Note: the PDK is modified. The flow below ran on IHP SG13G2 with a modified .lib file, in which the cells' delays, pin capacitances and power were randomly rescaled. The results are therefore not those of the original IHP SG13G2. The other PDK files (.lef, .gds, wire RC) are unchanged.

--- src/rtl/sub8.sv ---
// Registered WIDTH-bit subtractor in a + ~b + ci form, one operation per cycle,
// producing difference, carry-out (no-borrow), zero and signed-overflow flags.
module sub8 #(
  parameter int WIDTH = 8
) (
  input  logic             clk,
  input  logic             rst_n,
  input  logic             in_valid,
  input  logic [WIDTH-1:0] a,
  input  logic [WIDTH-1:0] b,
  input  logic             ci,
  output logic             out_valid,
  output logic [WIDTH-1:0] s,
  output logic             co,
  output logic             zero,
  output logic             ovf
);

  function automatic logic [WIDTH:0] sub_with_carry(
    input logic [WIDTH-1:0] x,
    input logic [WIDTH-1:0] y,
    input logic             c
  );
    return {1'b0, x} + {1'b0, ~y} + {{WIDTH{1'b0}}, c};
  endfunction

  // Overflow only when operand signs differ and the result sign leaves the minuend's.
  function automatic logic signed_overflow(
    input logic signed [WIDTH-1:0] x,
    input logic signed [WIDTH-1:0] y,
    input logic signed [WIDTH-1:0] d
  );
    return (x[WIDTH-1] != y[WIDTH-1]) && (d[WIDTH-1] != x[WIDTH-1]);
  endfunction

  logic [WIDTH:0]            sum_p0;
  logic signed [WIDTH-1:0]   diff_p0;
  logic                      zero_p0;
  logic                      ovf_p0;

  always_comb begin
    sum_p0  = sub_with_carry(a, b, ci);
    diff_p0 = sum_p0[WIDTH-1:0];
    zero_p0 = (diff_p0 == '0);
    ovf_p0  = signed_overflow(a, b, diff_p0);
  end

  // p0 -> p1: capture on in_valid, otherwise hold the last result.
  always_ff @(posedge clk or negedge rst_n) begin
    if (!rst_n) begin
      out_valid <= 1'b0;
      s         <= '0;
      co        <= 1'b0;
      zero      <= 1'b0;
      ovf       <= 1'b0;
    end else begin
      out_valid <= in_valid;
      if (in_valid) begin
        s    <= diff_p0;
        co   <= sum_p0[WIDTH];
        zero <= zero_p0;
        ovf  <= ovf_p0;
      end
    end
  end

endmodule

--- config.mk ---
export PLATFORM = ihp-sg13g2
export DESIGN_NAME = sub8
export DESIGN_NICKNAME = d
export VERILOG_FILES = /design/src/rtl/sub8.sv
export SDC_FILE = /design/constraint.sdc
export NUM_CORES = 1
export LEC_CHECK = 0
export ABC_AREA = 1
export BUFFER_PORTS_ARGS = -buffer_cell sg13g2_buf_2
export CAP_MARGIN = 25
export CORE_AREA = 35 35 98 101
export DETAILED_ROUTE_END_ITERATION = 16
export DIE_AREA = 0 0 133 136
export GPL_TIMING_DRIVEN = 0
export LIB_FILES = /design/modified/sg13g2_stdcell_typ_1p20V_25C.lib
export SLEW_MARGIN = 5
export SYNTH_ARGS = -nofsm -noshare
export SYNTH_HDL_FRONTEND = slang
export SYNTH_SLANG_ARGS = --single-unit
--- constraint.sdc ---
create_clock -name clk -period 1.2 [get_ports clk]
set_clock_uncertainty 0.2 [all_clocks]
set_input_delay 0 -clock clk [delete_from_list [all_inputs] [get_ports clk]]
set_output_delay 0 -clock clk [all_outputs]
set_load 0.02 [all_outputs]
--- ihp-sg13g2_excerpts/config.mk ---
# Excerpt of ihp-sg13g2/config.mk
# A value set with ?= is a default, which the design's own settings replace.
export DONT_USE_CELLS += \
sg13g2_lgcp_1 \
sg13g2_sighold \
sg13g2_slgcp_1 \
sg13g2_dfrbp_2
export IO_PLACER_V ?= Metal2
export IO_PLACER_H ?= Metal3
export MIN_ROUTING_LAYER    ?= Metal2
export MAX_ROUTING_LAYER    ?= Metal5
--- ihp-sg13g2_excerpts/tech.lef ---
# Excerpt of ihp-sg13g2/lef/sg13g2_tech.lef
LAYER Metal1
  TYPE ROUTING ;
  DIRECTION HORIZONTAL ;
  PITCH 0.42 ;
  WIDTH 0.16 ;
END Metal1
LAYER Metal2
  TYPE ROUTING ;
  DIRECTION VERTICAL ;
  PITCH 0.48 ;
  WIDTH 0.20 ;
END Metal2
LAYER Metal3
  TYPE ROUTING ;
  DIRECTION HORIZONTAL ;
  PITCH 0.42 ;
  WIDTH 0.20 ;
END Metal3
LAYER Metal4
  TYPE ROUTING ;
  DIRECTION VERTICAL ;
  PITCH 0.48 ;
  WIDTH 0.20 ;
END Metal4
LAYER Metal5
  TYPE ROUTING ;
  DIRECTION HORIZONTAL ;
  PITCH 0.42 ;
  WIDTH 0.20 ;
END Metal5
# Excerpt of ihp-sg13g2/lef/sg13g2_stdcell.lef
SITE CoreSite
  CLASS CORE ;
  SIZE 0.48 BY 3.78 ;
END CoreSite
--- ihp-sg13g2_excerpts/setRC.tcl ---
# Excerpt of ihp-sg13g2/setRC.tcl
# kohm/um and pF/um, for estimates until the routed wires are extracted.
set_layer_rc -layer Metal2 -resistance 2.53519E-03 -capacitance 1.69121E-04
set_layer_rc -layer Metal3 -resistance 1.54329E-03 -capacitance 1.82832E-04
set_layer_rc -layer Metal4 -resistance 6.31424E-04 -capacitance 1.66454E-04
set_layer_rc -layer Metal5 -resistance 6.84051E-04 -capacitance 8.57431E-05
set_wire_rc -signal -resistance 2.07259E-03 -capacitance 1.73072E-04
set_wire_rc -clock -resistance 2.48603E-03 -capacitance 1.44812E-04
--- ihp-sg13g2_excerpts/modified/cells.lib ---
/* modified .lib (not the original values) */
/* Excerpt of the modified library that the flow read. It holds, for a selection of cell families,
   the type with the most instances after synthesis (run 1). Some cells of the worst setup path
   after synthesis (run 1) are included. Delay tables are given for some arcs of that path, cut to
   the rows and columns near its slews and loads. Where several tables fit an arc's edges, the
   slowest sets its delay; tables that set no delay on this path are left out. The other tables are
   samples, cut to their first index points. Other cells, attributes and tables are omitted. */
/* /design/modified/sg13g2_stdcell_typ_1p20V_25C.lib (modified) */
library (sg13g2_stdcell_typ_1p20V_25C) {
  delay_model : table_lookup;
  capacitive_load_unit (1,pf);
  leakage_power_unit : "1pW";
  time_unit : "1ns";
  voltage_unit : "1V";
  nom_voltage : 1.2;
  power_lut_template (POWER_7x7ds1) {
    variable_1 : input_transition_time;
    variable_2 : total_output_net_capacitance;
  }
  lu_table_template (TIMING_DELAY_7x7ds1) {
    variable_1 : input_net_transition;
    variable_2 : total_output_net_capacitance;
  }
  power_lut_template (passive_POWER_7x1ds1) {
    variable_1 : input_transition_time;
  }
  cell (sg13g2_a21oi_2) {
    area : 14.5152;
    cell_leakage_power : 116.762;
    pin (Y) {
      direction : "output";
      function : "!((A1*A2)+B1)";
      timing () {
        related_pin : "A2";
        timing_sense : negative_unate;
        timing_type : combinational;
        cell_rise (TIMING_DELAY_7x7ds1) {
          index_1 ("0.0186, 0.0966");
          index_2 ("0.001, 0.0468, 0.078");
          values ( \
            "0.0372266, 0.135578, 0.201519", \
            "0.0573405, 0.159765, 0.225798" \
          );
        }
      }
    }
    pin (A1) {
      direction : "input";
      capacitance : 0.00412726;
      rise_capacitance : 0.00408826;
      fall_capacitance : 0.00416625;
    }
    pin (A2) {
      direction : "input";
      capacitance : 0.004317;
      rise_capacitance : 0.00438167;
      fall_capacitance : 0.00425233;
    }
    pin (B1) {
      direction : "input";
      capacitance : 0.00400448;
      rise_capacitance : 0.00410497;
      fall_capacitance : 0.00390398;
    }
  }
  cell (sg13g2_buf_2) {
    area : 9.072;
    cell_leakage_power : 98.0343;
    pin (X) {
      direction : "output";
      function : "A";
      timing () {
        related_pin : "A";
        timing_sense : positive_unate;
        timing_type : combinational;
        cell_rise (TIMING_DELAY_7x7ds1) {
          index_1 ("0.0186, 0.0966, 0.174");
          index_2 ("0.001, 0.0468, 0.078");
          values ( \
            "0.0347623, 0.0782452, 0.10538", \
            "0.0579752, 0.102128, 0.129233", \
            "0.0729945, 0.118066, 0.145212" \
          );
        }
      }
    }
    pin (A) {
      direction : "input";
      capacitance : 0.00225256;
      rise_capacitance : 0.00229018;
      fall_capacitance : 0.00221495;
    }
  }
  cell (sg13g2_dfrbpq_1) {
    area : 48.9888;
    cell_leakage_power : 331.835;
    pin (Q) {
      direction : "output";
      function : "IQ";
      timing () {
        related_pin : "CLK";
        timing_sense : non_unate;
        timing_type : rising_edge;
        cell_rise (TIMING_DELAY_7x7ds1) {
          index_1 ("0.0186, 0.0966, 0.174");
          index_2 ("0.001, 0.0234, 0.039");
          values ( \
            "0.110982, 0.157305, 0.188059", \
            "0.137657, 0.184388, 0.215225", \
            "0.155882, 0.202527, 0.233356" \
          );
        }
      }
    }
    pin (CLK) {
      direction : "input";
      capacitance : 0.00235423;
      rise_capacitance : 0.00252395;
      fall_capacitance : 0.00215622;
      internal_power () {
        rise_power (passive_POWER_7x1ds1) {
          index_1 ("0.0186, 0.0966, 0.174");
          values ( \
            "0.0178958, 0.01727, 0.0173128" \
          );
        }
      }
    }
    pin (D) {
      direction : "input";
      capacitance : 0.00120668;
      rise_capacitance : 0.0011981;
      fall_capacitance : 0.00121526;
    }
    pin (RESET_B) {
      direction : "input";
      capacitance : 0.00432366;
      rise_capacitance : 0.0043321;
      fall_capacitance : 0.00431662;
    }
    ff (IQ,IQN) {
      clear : "RESET_B'";
      clocked_on : "CLK";
      next_state : "D";
    }
  }
  cell (sg13g2_inv_1) {
    area : 5.4432;
    cell_leakage_power : 29.6115;
    pin (Y) {
      direction : "output";
      function : "!(A)";
      timing () {
        related_pin : "A";
        timing_sense : negative_unate;
        timing_type : combinational;
        cell_rise (TIMING_DELAY_7x7ds1) {
          index_1 ("0.0186, 0.0966");
          index_2 ("0.001, 0.0234");
          values ( \
            "0.0185082, 0.0764072", \
            "0.0358501, 0.114641" \
          );
        }
      }
    }
    pin (A) {
      direction : "input";
      capacitance : 0.00189252;
      rise_capacitance : 0.00192667;
      fall_capacitance : 0.00185837;
    }
  }
  cell (sg13g2_mux2_1) {
    area : 18.144;
    cell_leakage_power : 133.023;
    pin (X) {
      direction : "output";
      function : "(!S*A0)+(S*A1)";
      timing () {
        related_pin : "A0";
        timing_sense : positive_unate;
        timing_type : combinational;
        cell_rise (TIMING_DELAY_7x7ds1) {
          index_1 ("0.0186, 0.0966, 0.174");
          index_2 ("0.001, 0.0234");
          values ( \
            "0.0427694, 0.0810001", \
            "0.0619949, 0.100406", \
            "0.0750777, 0.113972" \
          );
        }
      }
    }
    pin (A0) {
      direction : "input";
      capacitance : 0.00266933;
      rise_capacitance : 0.00271009;
      fall_capacitance : 0.00262856;
    }
    pin (A1) {
      direction : "input";
      capacitance : 0.00276923;
      rise_capacitance : 0.00280982;
      fall_capacitance : 0.00272863;
    }
    pin (S) {
      direction : "input";
      capacitance : 0.0048483;
      rise_capacitance : 0.00489273;
      fall_capacitance : 0.00480387;
    }
  }
  cell (sg13g2_nand2_1) {
    area : 7.2576;
    cell_leakage_power : 56.0595;
    pin (Y) {
      direction : "output";
      function : "!(A*B)";
      timing () {
        related_pin : "A";
        timing_sense : negative_unate;
        timing_type : combinational;
        cell_rise (TIMING_DELAY_7x7ds1) {
          index_1 ("0.0186, 0.0966");
          index_2 ("0.001, 0.0234");
          values ( \
            "0.0172657, 0.0660138", \
            "0.0332163, 0.0984299" \
          );
        }
      }
    }
    pin (A) {
      direction : "input";
      capacitance : 0.00210673;
      rise_capacitance : 0.00213718;
      fall_capacitance : 0.00207628;
    }
    pin (B) {
      direction : "input";
      capacitance : 0.00217403;
      rise_capacitance : 0.0022601;
      fall_capacitance : 0.00208795;
    }
  }
  cell (sg13g2_nor2b_2) {
    area : 12.7008;
    cell_leakage_power : 83.2318;
    pin (Y) {
      direction : "output";
      function : "!(A+!B_N)";
      timing () {
        related_pin : "A";
        timing_sense : negative_unate;
        timing_type : combinational;
        cell_rise (TIMING_DELAY_7x7ds1) {
          index_1 ("0.0186, 0.0966");
          index_2 ("0.001, 0.0468, 0.078");
          values ( \
            "0.016897, 0.0918049, 0.141401", \
            "0.0282179, 0.111234, 0.160906" \
          );
        }
        cell_fall (TIMING_DELAY_7x7ds1) {
          index_1 ("0.0186, 0.0966, 0.174");
          index_2 ("0.001, 0.0468");
          values ( \
            "0.0110287, 0.0419165", \
            "0.0216125, 0.0673266", \
            "0.0271817, 0.0864353" \
          );
        }
      }
      internal_power () {
        related_pin : "B_N";
        rise_power (POWER_7x7ds1) {
          index_1 ("0.0186, 0.0966");
          index_2 ("0.001, 0.0468");
          values ( \
            "0.0097716, 0.0103277", \
            "0.00961213, 0.0101479" \
          );
        }
      }
    }
    pin (A) {
      direction : "input";
      capacitance : 0.00476419;
      rise_capacitance : 0.0048955;
      fall_capacitance : 0.00463288;
    }
    pin (B_N) {
      direction : "input";
      capacitance : 0.00225159;
      rise_capacitance : 0.00228902;
      fall_capacitance : 0.00221417;
    }
  }
  cell (sg13g2_o21ai_1) {
    area : 9.072;
    cell_leakage_power : 56.988;
    pin (Y) {
      direction : "output";
      function : "!((A1+A2)*B1)";
      timing () {
        related_pin : "A2";
        timing_sense : negative_unate;
        timing_type : combinational;
        cell_rise (TIMING_DELAY_7x7ds1) {
          index_1 ("0.0186, 0.0966, 0.174");
          index_2 ("0.001, 0.0234");
          values ( \
            "0.0327509, 0.121164", \
            "0.0492225, 0.141116", \
            "0.0607835, 0.160605" \
          );
        }
      }
    }
    pin (A1) {
      direction : "input";
      capacitance : 0.00249495;
      rise_capacitance : 0.00256349;
      fall_capacitance : 0.0024264;
    }
    pin (A2) {
      direction : "input";
      capacitance : 0.00247204;
      rise_capacitance : 0.00261038;
      fall_capacitance : 0.00233371;
    }
    pin (B1) {
      direction : "input";
      capacitance : 0.00237513;
      rise_capacitance : 0.00244172;
      fall_capacitance : 0.00230853;
    }
  }
  cell (sg13g2_xnor2_1) {
    area : 14.5152;
    cell_leakage_power : 142.18;
    pin (Y) {
      direction : "output";
      function : "!(A^B)";
      timing () {
        related_pin : "A";
        timing_sense : positive_unate;
        timing_type : combinational;
        when : "B";
        cell_fall (TIMING_DELAY_7x7ds1) {
          index_1 ("0.0186, 0.0966");
          index_2 ("0.001, 0.0234, 0.039");
          values ( \
            "0.0526828, 0.124283, 0.171848", \
            "0.0789832, 0.150734, 0.198409" \
          );
        }
      }
      internal_power () {
        related_pin : "B";
        rise_power (POWER_7x7ds1) {
          index_1 ("0.0186, 0.0966");
          index_2 ("0.001, 0.0234, 0.039");
          values ( \
            "0.0121706, 0.01212, 0.0118439", \
            "0.0116547, 0.0118959, 0.0118373" \
          );
        }
      }
    }
    pin (A) {
      direction : "input";
      capacitance : 0.00416012;
      rise_capacitance : 0.00418469;
      fall_capacitance : 0.00413556;
    }
    pin (B) {
      direction : "input";
      capacitance : 0.00376535;
      rise_capacitance : 0.00378111;
      fall_capacitance : 0.00374959;
    }
  }
}
The following results are with the modified .lib, not the original.
**The excerpt's cells in the synthesized netlist (run 1)**

Cells by type:

| cell | count | area of all instances (um^2) |
|---|---|---|
| dfrbpq_1 | 12 | 587.9 |
| nor2b_2 | 11 | 139.7 |
| xnor2_1 | 10 | 145.2 |
| o21ai_1 | 8 | 72.6 |
| nand2_1 | 7 | 50.8 |
| inv_1 | 5 | 27.2 |
| mux2_1 | 3 | 54.4 |
| a21oi_2 | 1 | 14.5 |
| buf_2 | 1 | 9.1 |
| other types (11) | 34 | 315.7 |
| all cells | 92 | 1417.0 |

**Worst setup path after synthesis (run 1), arc by arc**

Ideal clock, no wire load.

- Path kind: input to register
- Input arrival: 0.0000 ns

Arc by arc:

| cell | pins | edges | slew at the input (ns) | load (pF) | arc delay (ns) |
|---|---|---|---|---|---|
| xnor2_1 | A->Y | fall->fall | 0.0000 | 0.0084 | 0.0702 |
| a21oi_2 | A2->Y | fall->rise | 0.0517 | 0.0088 | 0.0627 |
| nor2b_2 | A->Y | rise->fall | 0.0470 | 0.0046 | 0.0178 |
| nor2b_2 | A->Y | fall->rise | 0.0142 | 0.0087 | 0.0287 |
| nor2b_2 | A->Y | rise->fall | 0.0299 | 0.0046 | 0.0152 |
| nor2b_2 | A->Y | fall->rise | 0.0142 | 0.0087 | 0.0287 |
| nor2b_2 | A->Y | rise->fall | 0.0299 | 0.0046 | 0.0152 |
| nor2b_2 | A->Y | fall->rise | 0.0142 | 0.0087 | 0.0287 |
| nor2b_2 | A->Y | rise->fall | 0.0299 | 0.0070 | 0.0169 |
| nor2b_2 | A->Y | fall->rise | 0.0161 | 0.0049 | 0.0229 |
| nor2b_2 | A->Y | rise->fall | 0.0216 | 0.0141 | 0.0205 |
| nor3_1 | C->Y | fall->rise | 0.0219 | 0.0048 | 0.0498 |
| nor2_2 | A->Y | rise->fall | 0.0549 | 0.0069 | 0.0245 |
| o21ai_1 | A2->Y | fall->rise | 0.0159 | 0.0012 | 0.0330 |

- Data arrival time: 0.4347 ns
- Data required time: 0.9161 ns
- Slack: 0.4814 ns

The following results are with the modified .lib, not the original.
==> reports/qor.txt, run 1 <==
Area Growth Syn to Fin: 62.4%
Tcrit/Tclk final: 97.4%
DP Worst Slack: 0.371 ns
Worst Tran Pin Value: 0.130 ns
Worst Setup Path Type: input pin to flip-flop
status: finished with violations
max cap viols: 0
Slew Limit Fails: 0
CTS buffer count: 3
Ports: 32
R2R Setup Slk: 0.51 ns
PortBufs: 31
Max-Slew Margin vs Limit: 94.8%
max-fanout violation count: 0
worst hold endpoint: zero$_DFFE_PN0P_
CP top delay family: buffers and inverters
CTS clk-pin slew, worst paths: 0.04 ns
vias after detailed routing: 774
first-pass GRT wire length: 5190 um
initial DRC count: 32
Critical Path Start Type: input pin
DP Cell Count: 126
Setup Viol. Count Final: 0
Congestion Overflow GR: 0
Mapped Area: 1420 sq um
grt peak-use layer: Metal2
Synth Flop Type: dfrbpq_1
Power Density: 667 nW/um^2
critical-path cell with the highest stage delay: dlygate4sd3_1
share of cells above drive strength 1: 33.3%
Die Span X: 133 um
synth unique cells: 20
fin util: 60.5%
final wirelength: 3560 um
Leak: 46.7 nW
number of cells on the worst hold path: 8
failing checks: negative hold slack
routing usage on Metal4: 0%
Initial Utilization: 37.3%
gr usage total: 2.62%
Yosys warning total: 1
NumNets Final: 184
critical-path maximum fanout: 4
global routing usage on Metal2: 7.02%
Remaining DRCs: 0
filler cell count: 206
CP dominant cell by count: nor2b_2
smallest hold slack: -0.000430 ns
Die H: 136 um
H-tree Lvls: 1
Antenna diodes: 0
Clock Tree Buf Depth: 2
vias in the first global route: 808
number of vias per cell: 4.78
FF-to-FF path depth: 3
routed len/inst: 21.9 um
Metal3 Use GR: 3.83%
WP data arrival: 0.98 ns
Hold WC Path Type: input pin to flip-flop
setup ws final: 0.0315 ns
largest net degree at the start of global routing: 9
hpwl dp: 2770 um
Die Outline Area: 18,100 sq um
Final Non-Filler Cells: 162
Fin Setup TNS: 0 ns
TritonCTS clock tree: done
latest clock arrival within the worst-skew pair: 0.09 ns
Avg Cell Area, Syn: 15.4 sq um
CTS root buf: buf_2
data required time of the worst path: 1.02 ns
Min Clock Period, post-route: 1.17 ns
tap cells: 0
num rows: 16
element type at the critical path end: flip-flop
HP Start: a[2]
cells after synthesis: 92
most common cell after layout, fill and taps aside: dlygate4sd3_1
highest clock rate: 856 MHz
CP bufs+invs: 5
worst r2r src: s[2]$_DFFE_PN0P_
First-pass DRT Iterations: 4
Worst R2R End: s[2]$_DFFE_PN0P_
Placer Congestion: 0.489
antenna viol nets, final: 0
syn_nets: 112
most frequent cells in the layout: 34 x dlygate4sd3_1, 33 x buf_2, 12 x dfrbpq_1
VDD IR max: 2.14 mV
Final Hold Violating Endpoints: 2
CORE AREA: 3800 sq um
initial antenna violation count: 0
register area share after synthesis: 41.5%
synthesis-stage register bit count: 12
critical path, cell by cell: dlygate4sd3_1 > buf_2 > nor2b_1 > dlygate4sd3_1 > inv_1 > nor2b_2 > nor2b_2 > nor2b_2 > nor2b_2 > nor2_2 > nor2_2 > nor2_2 > dlygate4sd3_1
Largest stage delay, worst path: 0.23 ns
CTS Sinks: 12
-- flip-flops by register name (all words and copies together), names as in the netlist --
name	cells
co	1
out_valid	1
ovf	1
s	8
zero	1
-- layout make-up --
type / instances / area, sq um / area share (%)
flip-flops and latches: 12 / 588 / 25.6
multi-input cells: 70 / 764 / 33.2
repair buffers: 67 / 847 / 36.8
plain buffers: 2 / 16.3 / 0.710
clock buffers: 3 / 27.2 / 1.18
inverters: 8 / 58.1 / 2.52
-- through the flow --
step	power [mW]	instance area [sq um]
final	1.54	2300
after global routing	1.59	2300
after CTS	1.55	2320
after detailed placement	1.31	1720
after global placement	1.30	1700
after floorplan	1.20	1420
-- per-layer routing --
| metal | part of all wire, % | vias to the layer above | routed length, um |
|---|---|---|---|
| Metal5 | 0 | - | 0 |
| Metal4 | 0.87 | 0 | 31 |
| Metal3 | 39 | 8 | 1390 |
| Metal2 | 60 | 327 | 2130 |
| Metal1 | - | 439 | - |
-- how the worst max path moves through the flow --
stage | startpoint | to | slack (ns) | cells past startpoint
6_report | a[5] | s[7]$_DFFE_PN0P_ | 0.03 | 13
5_1_grt | ci | s[7]$_DFFE_PN0P_ | -0.0008 | 20
4_1_cts | b[1] | s[2]$_DFFE_PN0P_ | 0.03 | 8
3_5_place_dp | b[1] | zero$_DFFE_PN0P_ | 0.37 | 15
3_3_place_gp | b[1] | zero$_DFFE_PN0P_ | 0.38 | 9
2_1_floorplan | b[1] | zero$_DFFE_PN0P_ | 0.48 | 14
-- cell usage after synthesis (3+ instances only) --
library cell | number | area, sq um
dfrbpq_1 | 12 | 588
nor2b_2 | 11 | 140
xnor2_1 | 10 | 145
nor2b_1 | 8 | 72.6
o21ai_1 | 8 | 72.6
nand2_1 | 7 | 50.8
nor2_1 | 6 | 43.5
inv_1 | 5 | 27.2
nand2b_1 | 4 | 36.3
nor2_2 | 4 | 43.5
nor3_1 | 4 | 36.3
mux2_1 | 3 | 54.4
-- where the power goes --
group          switching, mW  internal (mW)
clock                 0.0691         0.0505
sequential            0.0165          0.990
combinational          0.145          0.265
total                  0.230           1.31
-- cells by family after synthesis --
| logic type | Yosys count | share of synthesized area [%] |
|---|---|---|
| buf+inv | 10 | 5.12 |
| simple gates | 45 | 30.5 |
| xor+xnor | 12 | 12.3 |
| flops | 12 | 41.5 |
| compound gates | 10 | 6.79 |
| mux | 3 | 3.84 |
-- worst min-delay path, cell delays in order --
cell and delay [ns]:
buf_2 0.04, nand2b_1 0.03, nor2b_2 0.05, xnor2_1 0.05
nor3_1 0.02, nor2b_1 0.03, o21ai_1 0.02, o21ai_1 0.03
-- repair_timing --
item                                    4_1_cts  5_1_grt
endpoints found under the hold margin        24        0
gates resized for setup                       0        2
endpoints found under the setup margin        0        5
hold buffers                                 35        0
setup buffers                                 0        1
Note: power is estimated with default switching activity, not from simulation.
==> run 2: changes to the inputs <==
--- a/config.mk
+++ b/config.mk
@@ -9,10 +9,12 @@
 export BUFFER_PORTS_ARGS = -buffer_cell sg13g2_buf_2
 export CAP_MARGIN = 25
 export CORE_AREA = 35 35 98 101
+export CTS_BUF_LIST = sg13g2_buf_8
 export DETAILED_ROUTE_END_ITERATION = 16
 export DIE_AREA = 0 0 133 136
 export GPL_TIMING_DRIVEN = 0
 export LIB_FILES = /design/modified/sg13g2_stdcell_typ_1p20V_25C.lib
+export PLACE_DENSITY = 0.72
 export SLEW_MARGIN = 5
 export SYNTH_ARGS = -nofsm -noshare
 export SYNTH_HDL_FRONTEND = slang
==> constraint.sdc (replaced) <==
create_clock -name clk -period 1.2 [get_ports clk]
set_clock_uncertainty 0.2 [all_clocks]
set_input_delay 0.06 -clock clk [delete_from_list [all_inputs] [get_ports clk]]
set_output_delay 0.06 -clock clk [all_outputs]
set_load 0.02 [all_outputs]
The following results are with the modified .lib, not the original.
==> run 2 against run 1 <==
Against the previous run:
- the run still ends with negative hold slack unresolved
- wire length fell by 2.4%
- sequential share of layout area rose by 3.6 points
- clock-buffer cell count did not move
- non-clock buffer count fell by 19
- worst hold slack barely moved
- final cell count fell by 12%
- via count fell by 6.7%
- global-route usage barely moved
- combinational power fell by 19%
- power rose by 4.8%
- critical path depth rose by 1
- sequential cell count did not move
==> reports/qor.txt, run 2 (same netlist as run 1, synthesis figures left out) <==
status: finished with violations
failing checks: negative hold slack
Fin Setup TNS: 0 ns (unchanged)
Hold WC Path Type: flip-flop to flip-flop
Post-CTS Resized: 0 (unchanged)
filler cell count: 222 (+7.8%)
Min Clock Period, post-route: 1.02 ns (-0.145 ns)
num rows: 16 (unchanged)
First-pass DRT Iterations: 4 (unchanged)
RSZ-0062 raised after global routing: false
max cap viols: 0 (unchanged)
Slew Limit Fails: 0 (unchanged)
final wirelength: 3470 um (-2.4%)
gr usage total: 2.66% (+0.044 points)
setup ws final: 0.177 ns (+0.145 ns)
routed len/inst: 24.3 um (+11%)
WP data arrival: 0.81 ns (-0.17 ns)
initial DRC count: 20 (-38%)
Worst Setup Path Type: input pin to flip-flop
number of cells on the worst hold path: 1 (-7)
highest clock rate: 977 MHz (+14%)
Ports: 32 (unchanged)
Initial Utilization: 37.3% (unchanged)
Antenna diodes: 0 (unchanged)
max-fanout violation count: 0 (unchanged)
Worst R2R End: ovf$_DFFE_PN0P_
Remaining DRCs: 0 (unchanged)
NumNets Final: 165 (-10%)
H-tree Lvls: 1 (unchanged)
latest clock arrival within the worst-skew pair: 0.07 ns (-0.02 ns)
smallest hold slack: -0.0000989 ns (+0.000331 ns)
critical-path maximum fanout: 2 (-2)
Max-Slew Margin vs Limit: 94.6% (-0.20 points)
hpwl dp: 2870 um (+3.5%)
Worst Tran Pin Value: 0.135 ns (+0.00512 ns)
CTS buffer count: 3 (unchanged)
most frequent cells in the layout: 32 x buf_2, 14 x dlygate4sd3_1, 12 x dfrbpq_1
data required time of the worst path: 0.99 ns (-0.03 ns)
DP Worst Slack: 0.312 ns (-0.0584 ns)
Most flops, register: s
FF-to-FF path depth: 3 (unchanged)
Die H: 136 um (unchanged)
Area Growth Syn to Fin: 42.5%
Placer Congestion: 0.504 (+3.2%)
TritonCTS clock tree: done
share of cells above drive strength 1: 37.8% (+4.4 points)
most common cell after layout, fill and taps aside: buf_2
largest net degree at the start of global routing: 9 (unchanged)
post-CTS setup buffer count: 0 (unchanged)
R2R Setup Slk: 0.51 ns (about the same)
max reg flops: 8 (unchanged)
Setup Viol. Count Final: 0 (unchanged)
CTS root buf: buf_8
Die Span X: 133 um (unchanged)
first-pass GRT wire length: 5240 um (+0.96%)
Tcrit/Tclk final: 85.3% (-12 points)
vias after detailed routing: 722 (-6.7%)
CTS Sinks: 12 (unchanged)
PortBufs: 31 (unchanged)
Die Outline Area: 18,100 sq um (unchanged)
vias in the first global route: 770 (-4.7%)
Clock Tree Buf Depth: 2 (unchanged)
initial antenna violation count: 0 (unchanged)
final instance area: 2020 sq um (-12%)
Final Hold Violating Endpoints: 1 (-1)
worst hold endpoint: s[4]$_DFFE_PN0P_
Leak: 49.9 nW (+6.8%)
Congestion Overflow GR: 0 (unchanged)
worst r2r src: ovf$_DFFE_PN0P_
CTS clk-pin slew, worst paths: 0.02 ns (-0.02 ns)
element type at the critical path end: flip-flop
VDD IR max: 2.66 mV (+24%)
tap cells: 0 (unchanged)
Power Density: 797 nW/um^2 (+19%)
CORE AREA: 3800 sq um (unchanged)
number of vias per cell: 5.05 (+5.7%)
HP Start: s[4]$_DFFE_PN0P_
antenna viol nets, final: 0 (unchanged)
Critical Path Start Type: input pin
Placement Cell Area: 1720 sq um (unchanged)
[run 2: power breakdown]
| group | internal [mW] | switching, mW | total [mW] |
|---|---|---|---|
| Combinational | 0.193 | 0.137 | 0.330 |
| Sequential | 0.995 | 0.0188 | 1.01 |
| Clock | 0.186 | 0.0802 | 0.266 |
| Total | 1.37 | 0.236 | 1.61 |
[run 2: layer usage]
metal   vias to the layer above  global-route usage [%]  part of all wire, %  wire length [um]
Metal1                      405                       -                    -                 -
Metal2                      309                    7.12                   60              2080
Metal3                        8                    3.91                   39              1350
Metal4                        0                       0                  1.1                38
Metal5                        -                       0                    0                 0
[run 2: worst max path at each step]
stage / from / end / slack, ns
5_1_grt: ci / zero$_DFFE_PN0P_ / 0.10
2_1_floorplan: b[1] / zero$_DFFE_PN0P_ / 0.42
4_1_cts: ci / zero$_DFFE_PN0P_ / 0.18
3_3_place_gp: b[1] / zero$_DFFE_PN0P_ / 0.33
3_5_place_dp: b[0] / zero$_DFFE_PN0P_ / 0.31
6_report: ci / zero$_DFFE_PN0P_ / 0.18
[run 2: area by class of cell]
cell class / count / area [sq um] / area share [%]
buffer: 2 / 16.3 / 0.809
timing repair buffer: 48 / 532 / 26.3
inverter: 8 / 56.2 / 2.79
clock buffer: 3 / 70.8 / 3.50
sequential: 12 / 588 / 29.1
multi-input combinational: 70 / 757 / 37.5
[run 2: what timing repair did]
action                                  CTS  global route
hold endpoints to repair                 12             0
endpoints found under the setup margin    0             0
hold buffers                             14             0
[run 2: per-stage QoR]
step           std cells  util [%]  power, mW  hold WS (ns)
2_1_floorplan         92         -       1.20        -0.117
3_3_place_gp         123      44.7       1.30       -0.0786
3_5_place_dp         126      45.2       1.31       -0.0757
4_1_cts              143      53.1       1.62      0.000262
5_1_grt              143      53.1       1.66       0.00889
6_report             143      53.1       1.61    -0.0000989
[run 2: worst max-delay path, cell delays in order]
cell	delay [ns]
dlygate4sd3_1	0.21
buf_2	0.04
inv_1	0.02
o21ai_1	0.07
a21oi_2	0.06
nor2b_2	0.03
nor2b_2	0.02
nor2b_2	0.02
nor2b_2	0.02
xnor2_1	0.07
nor3_1	0.04
nor2b_1	0.06
o21ai_1	0.03
o21ai_1	0.05
==> run 3: changes to the inputs <==
--- a/config.mk
+++ b/config.mk
@@ -14,7 +14,7 @@
 export DIE_AREA = 0 0 133 136
 export GPL_TIMING_DRIVEN = 0
 export LIB_FILES = /design/modified/sg13g2_stdcell_typ_1p20V_25C.lib
-export PLACE_DENSITY = 0.72
+export PLACE_DENSITY = 0.69
 export SLEW_MARGIN = 5
 export SYNTH_ARGS = -nofsm -noshare
 export SYNTH_HDL_FRONTEND = slang
The following results are with the modified .lib, not the original.
==> run 3 against run 2 <==
Against the previous run:
- the run still ends with negative hold slack unresolved
- sequential share of layout area did not move
- global-route usage shrank 0.12 points
- final cell count unchanged
- sequential power hardly changed
- critical path type unchanged
- wire length decreased by 4.0%
- highest routed layer unchanged
- sequential cell count did not move
- power is 0.52% lower
- clock power barely moved
==> reports/qor.txt, run 3 (same netlist as run 1, synthesis figures left out) <==
status: finished with violations
failing checks: negative hold slack
First-pass DRT Iterations: 4 (unchanged)
Congestion Overflow GR: 0 (unchanged)
Slew Limit Fails: 0 (unchanged)
multi-input combinational cell area: 757 sq um (unchanged)
smallest hold slack: -0.00387 ns (-0.00377 ns)
highest clock rate: 978 MHz (about the same)
Worst Tran Pin Value: 0.121 ns (-0.0135 ns)
Worst R2R End: ovf$_DFFE_PN0P_
routed len/inst: 23.3 um (-4.0%)
Metal4 wire len: 34 um (-11%)
most common cell after layout, fill and taps aside: buf_2
Critical Path Start Type: input pin
hpwl dp: 2840 um (-1.0%)
final instance area: 2020 sq um (unchanged)
Worst Setup Path Type: input pin to flip-flop
FF/Latch Area: 588 sq um (unchanged)
Initial Utilization: 37.3% (unchanged)
post-CTS setup buffer count: 0 (unchanged)
CTS clk-pin slew, worst paths: 0.02 ns (about the same)
Min Clock Period, post-route: 1.02 ns (-0.000588 ns)
DR top layer: Metal4
Die Outline Area: 18,100 sq um (unchanged)
Hold WC Path Type: flip-flop to flip-flop
Placer Congestion: 0.500 (-0.91%)
Area Growth Syn to Fin: 42.5% (unchanged)
PortBufs: 31 (unchanged)
critical-path maximum fanout: 5 (+3)
Remaining DRCs: 0 (unchanged)
Ports: 32 (unchanged)
cts hold-fix bufs: 14 (unchanged)
first-pass GRT wire length: 4820 um (-8.1%)
max-fanout violation count: 0 (unchanged)
CTS root buf: buf_8
VDD IR max: 4.82 mV (+81%)
Tot Pwr: 1.60 mW (-0.52%)
vias in the first global route: 707 (-8.2%)
vias after detailed routing: 681 (-5.7%)
CP Launch Point: ci
Most flops, register: s
initial antenna violation count: 0 (unchanged)
TritonCTS clock tree: done
Metal3 WL: 1320 um (-2.7%)
tap cells: 0 (unchanged)
Max-Slew Margin vs Limit: 95.2% (+0.54 points)
final wirelength: 3330 um (-4.0%)
WP data arrival: 0.81 ns (about the same)
R2R Setup Slk: 0.51 ns (about the same)
CTS buffer count: 3 (unchanged)
CTS Sinks: 12 (unchanged)
Power Density: 793 nW/um^2 (-0.52%)
Routed Metal2 length: 1980 um (-4.8%)
Die H: 136 um (unchanged)
filler cell count: 220 (-0.90%)
Clock Tree Buf Depth: 2 (unchanged)
share of cells above drive strength 1: 37.8% (unchanged)
Setup Viol. Count Final: 0 (unchanged)
largest net degree at the start of global routing: 9 (unchanged)
Final Hold Violating Endpoints: 1 (unchanged)
RSZ-0062 raised after global routing: false
max reg flops: 8 (unchanged)
Die Span X: 133 um (unchanged)
Tcrit/Tclk final: 85.2% (about the same)
Post-CTS Resized: 0 (unchanged)
max cap viols: 0 (unchanged)
Placement Cell Area: 1720 sq um (unchanged)
Fin Setup TNS: 0 ns (unchanged)
data required time of the worst path: 0.99 ns (about the same)
Leak: 49.6 nW (-0.52%)
FF-to-FF path depth: 3 (unchanged)
H-tree Lvls: 1 (unchanged)
antenna viol nets, final: 0 (unchanged)
number of vias per cell: 4.76 (-5.7%)
CORE AREA: 3800 sq um (unchanged)
worst r2r src: ovf$_DFFE_PN0P_
NumNets Final: 165 (unchanged)
Setup crit end: ovf$_DFFE_PN0P_
gr usage total: 2.55% (-0.12 points)
num rows: 16 (unchanged)
Antenna diodes: 0 (unchanged)
initial DRC count: 15 (-25%)
latest clock arrival within the worst-skew pair: 0.07 ns (about the same)
element type at the critical path end: flip-flop
most frequent cells in the layout: 32 x buf_2, 14 x dlygate4sd3_1, 12 x dfrbpq_1
-- run 3: cell counts in the layout (fill, tap and decap cells not counted) --
No cell type changed its count.
-- run 3: how the worst min path moves through the flow --
stage                          end  cells past startpoint        startpoint
2_1_floorplan  out_valid$_DFF_PN0_                      0          in_valid
3_3_place_gp   out_valid$_DFF_PN0_                      1          in_valid
3_5_place_dp   out_valid$_DFF_PN0_                      1          in_valid
4_1_cts           s[2]$_DFFE_PN0P_                      5              b[1]
5_1_grt           s[4]$_DFFE_PN0P_                      1  s[4]$_DFFE_PN0P_
6_report          s[7]$_DFFE_PN0P_                      2  s[7]$_DFFE_PN0P_
-- run 3: worst max-delay path: stages --
cell	delay, ns
dlygate4sd3_1	0.22
buf_2	0.04
inv_1	0.02
o21ai_1	0.07
a21oi_2	0.06
nor2b_2	0.03
nor2b_2	0.02
nor2b_2	0.02
nor2b_2	0.02
nor2b_2	0.03
nor2b_2	0.02
nor2b_2	0.03
nor2b_2	0.02
nor2b_2	0.05
nor2b_2	0.03
nor2b_1	0.03
nor2_1	0.02
o21ai_1	0.04
-- run 3: routing by layer --
metal   up-vias  GRT usage (%)
Metal4        0              0
Metal2      273           6.85
Metal5        -              0
Metal3        6           3.71
Metal1      402              -
-- run 3: cell type report --
type,instances,share of cell area (%)
Multi-Input combinational cell,70,37.5
Sequential cell,12,29.1
Timing Repair Buffer,48,26.3
Clock buffer,3,3.50
Inverter,8,2.79
Buffer,2,0.809
-- run 3: metrics by stage --
stage / setup WS, ns / std cells / hold WS (ns) / utilization [%]
finish: 0.177 / 143 / -0.00387 / 53.1
global route: 0.112 / 143 / 0.00544 / 53.1
CTS: 0.174 / 143 / 0.00101 / 53.1
detailed placement: 0.312 / 126 / -0.0769 / 45.2
global placement: 0.327 / 123 / -0.0787 / 44.7
floorplan: 0.421 / 92 / -0.117 / -
-- run 3: where the power goes --
part / internal, mW / total, mW / switching, mW
clock: 0.186 / 0.266 / 0.0804
sequential: 0.995 / 1.01 / 0.0165
combinational: 0.189 / 0.324 / 0.134
total: 1.37 / 1.60 / 0.231
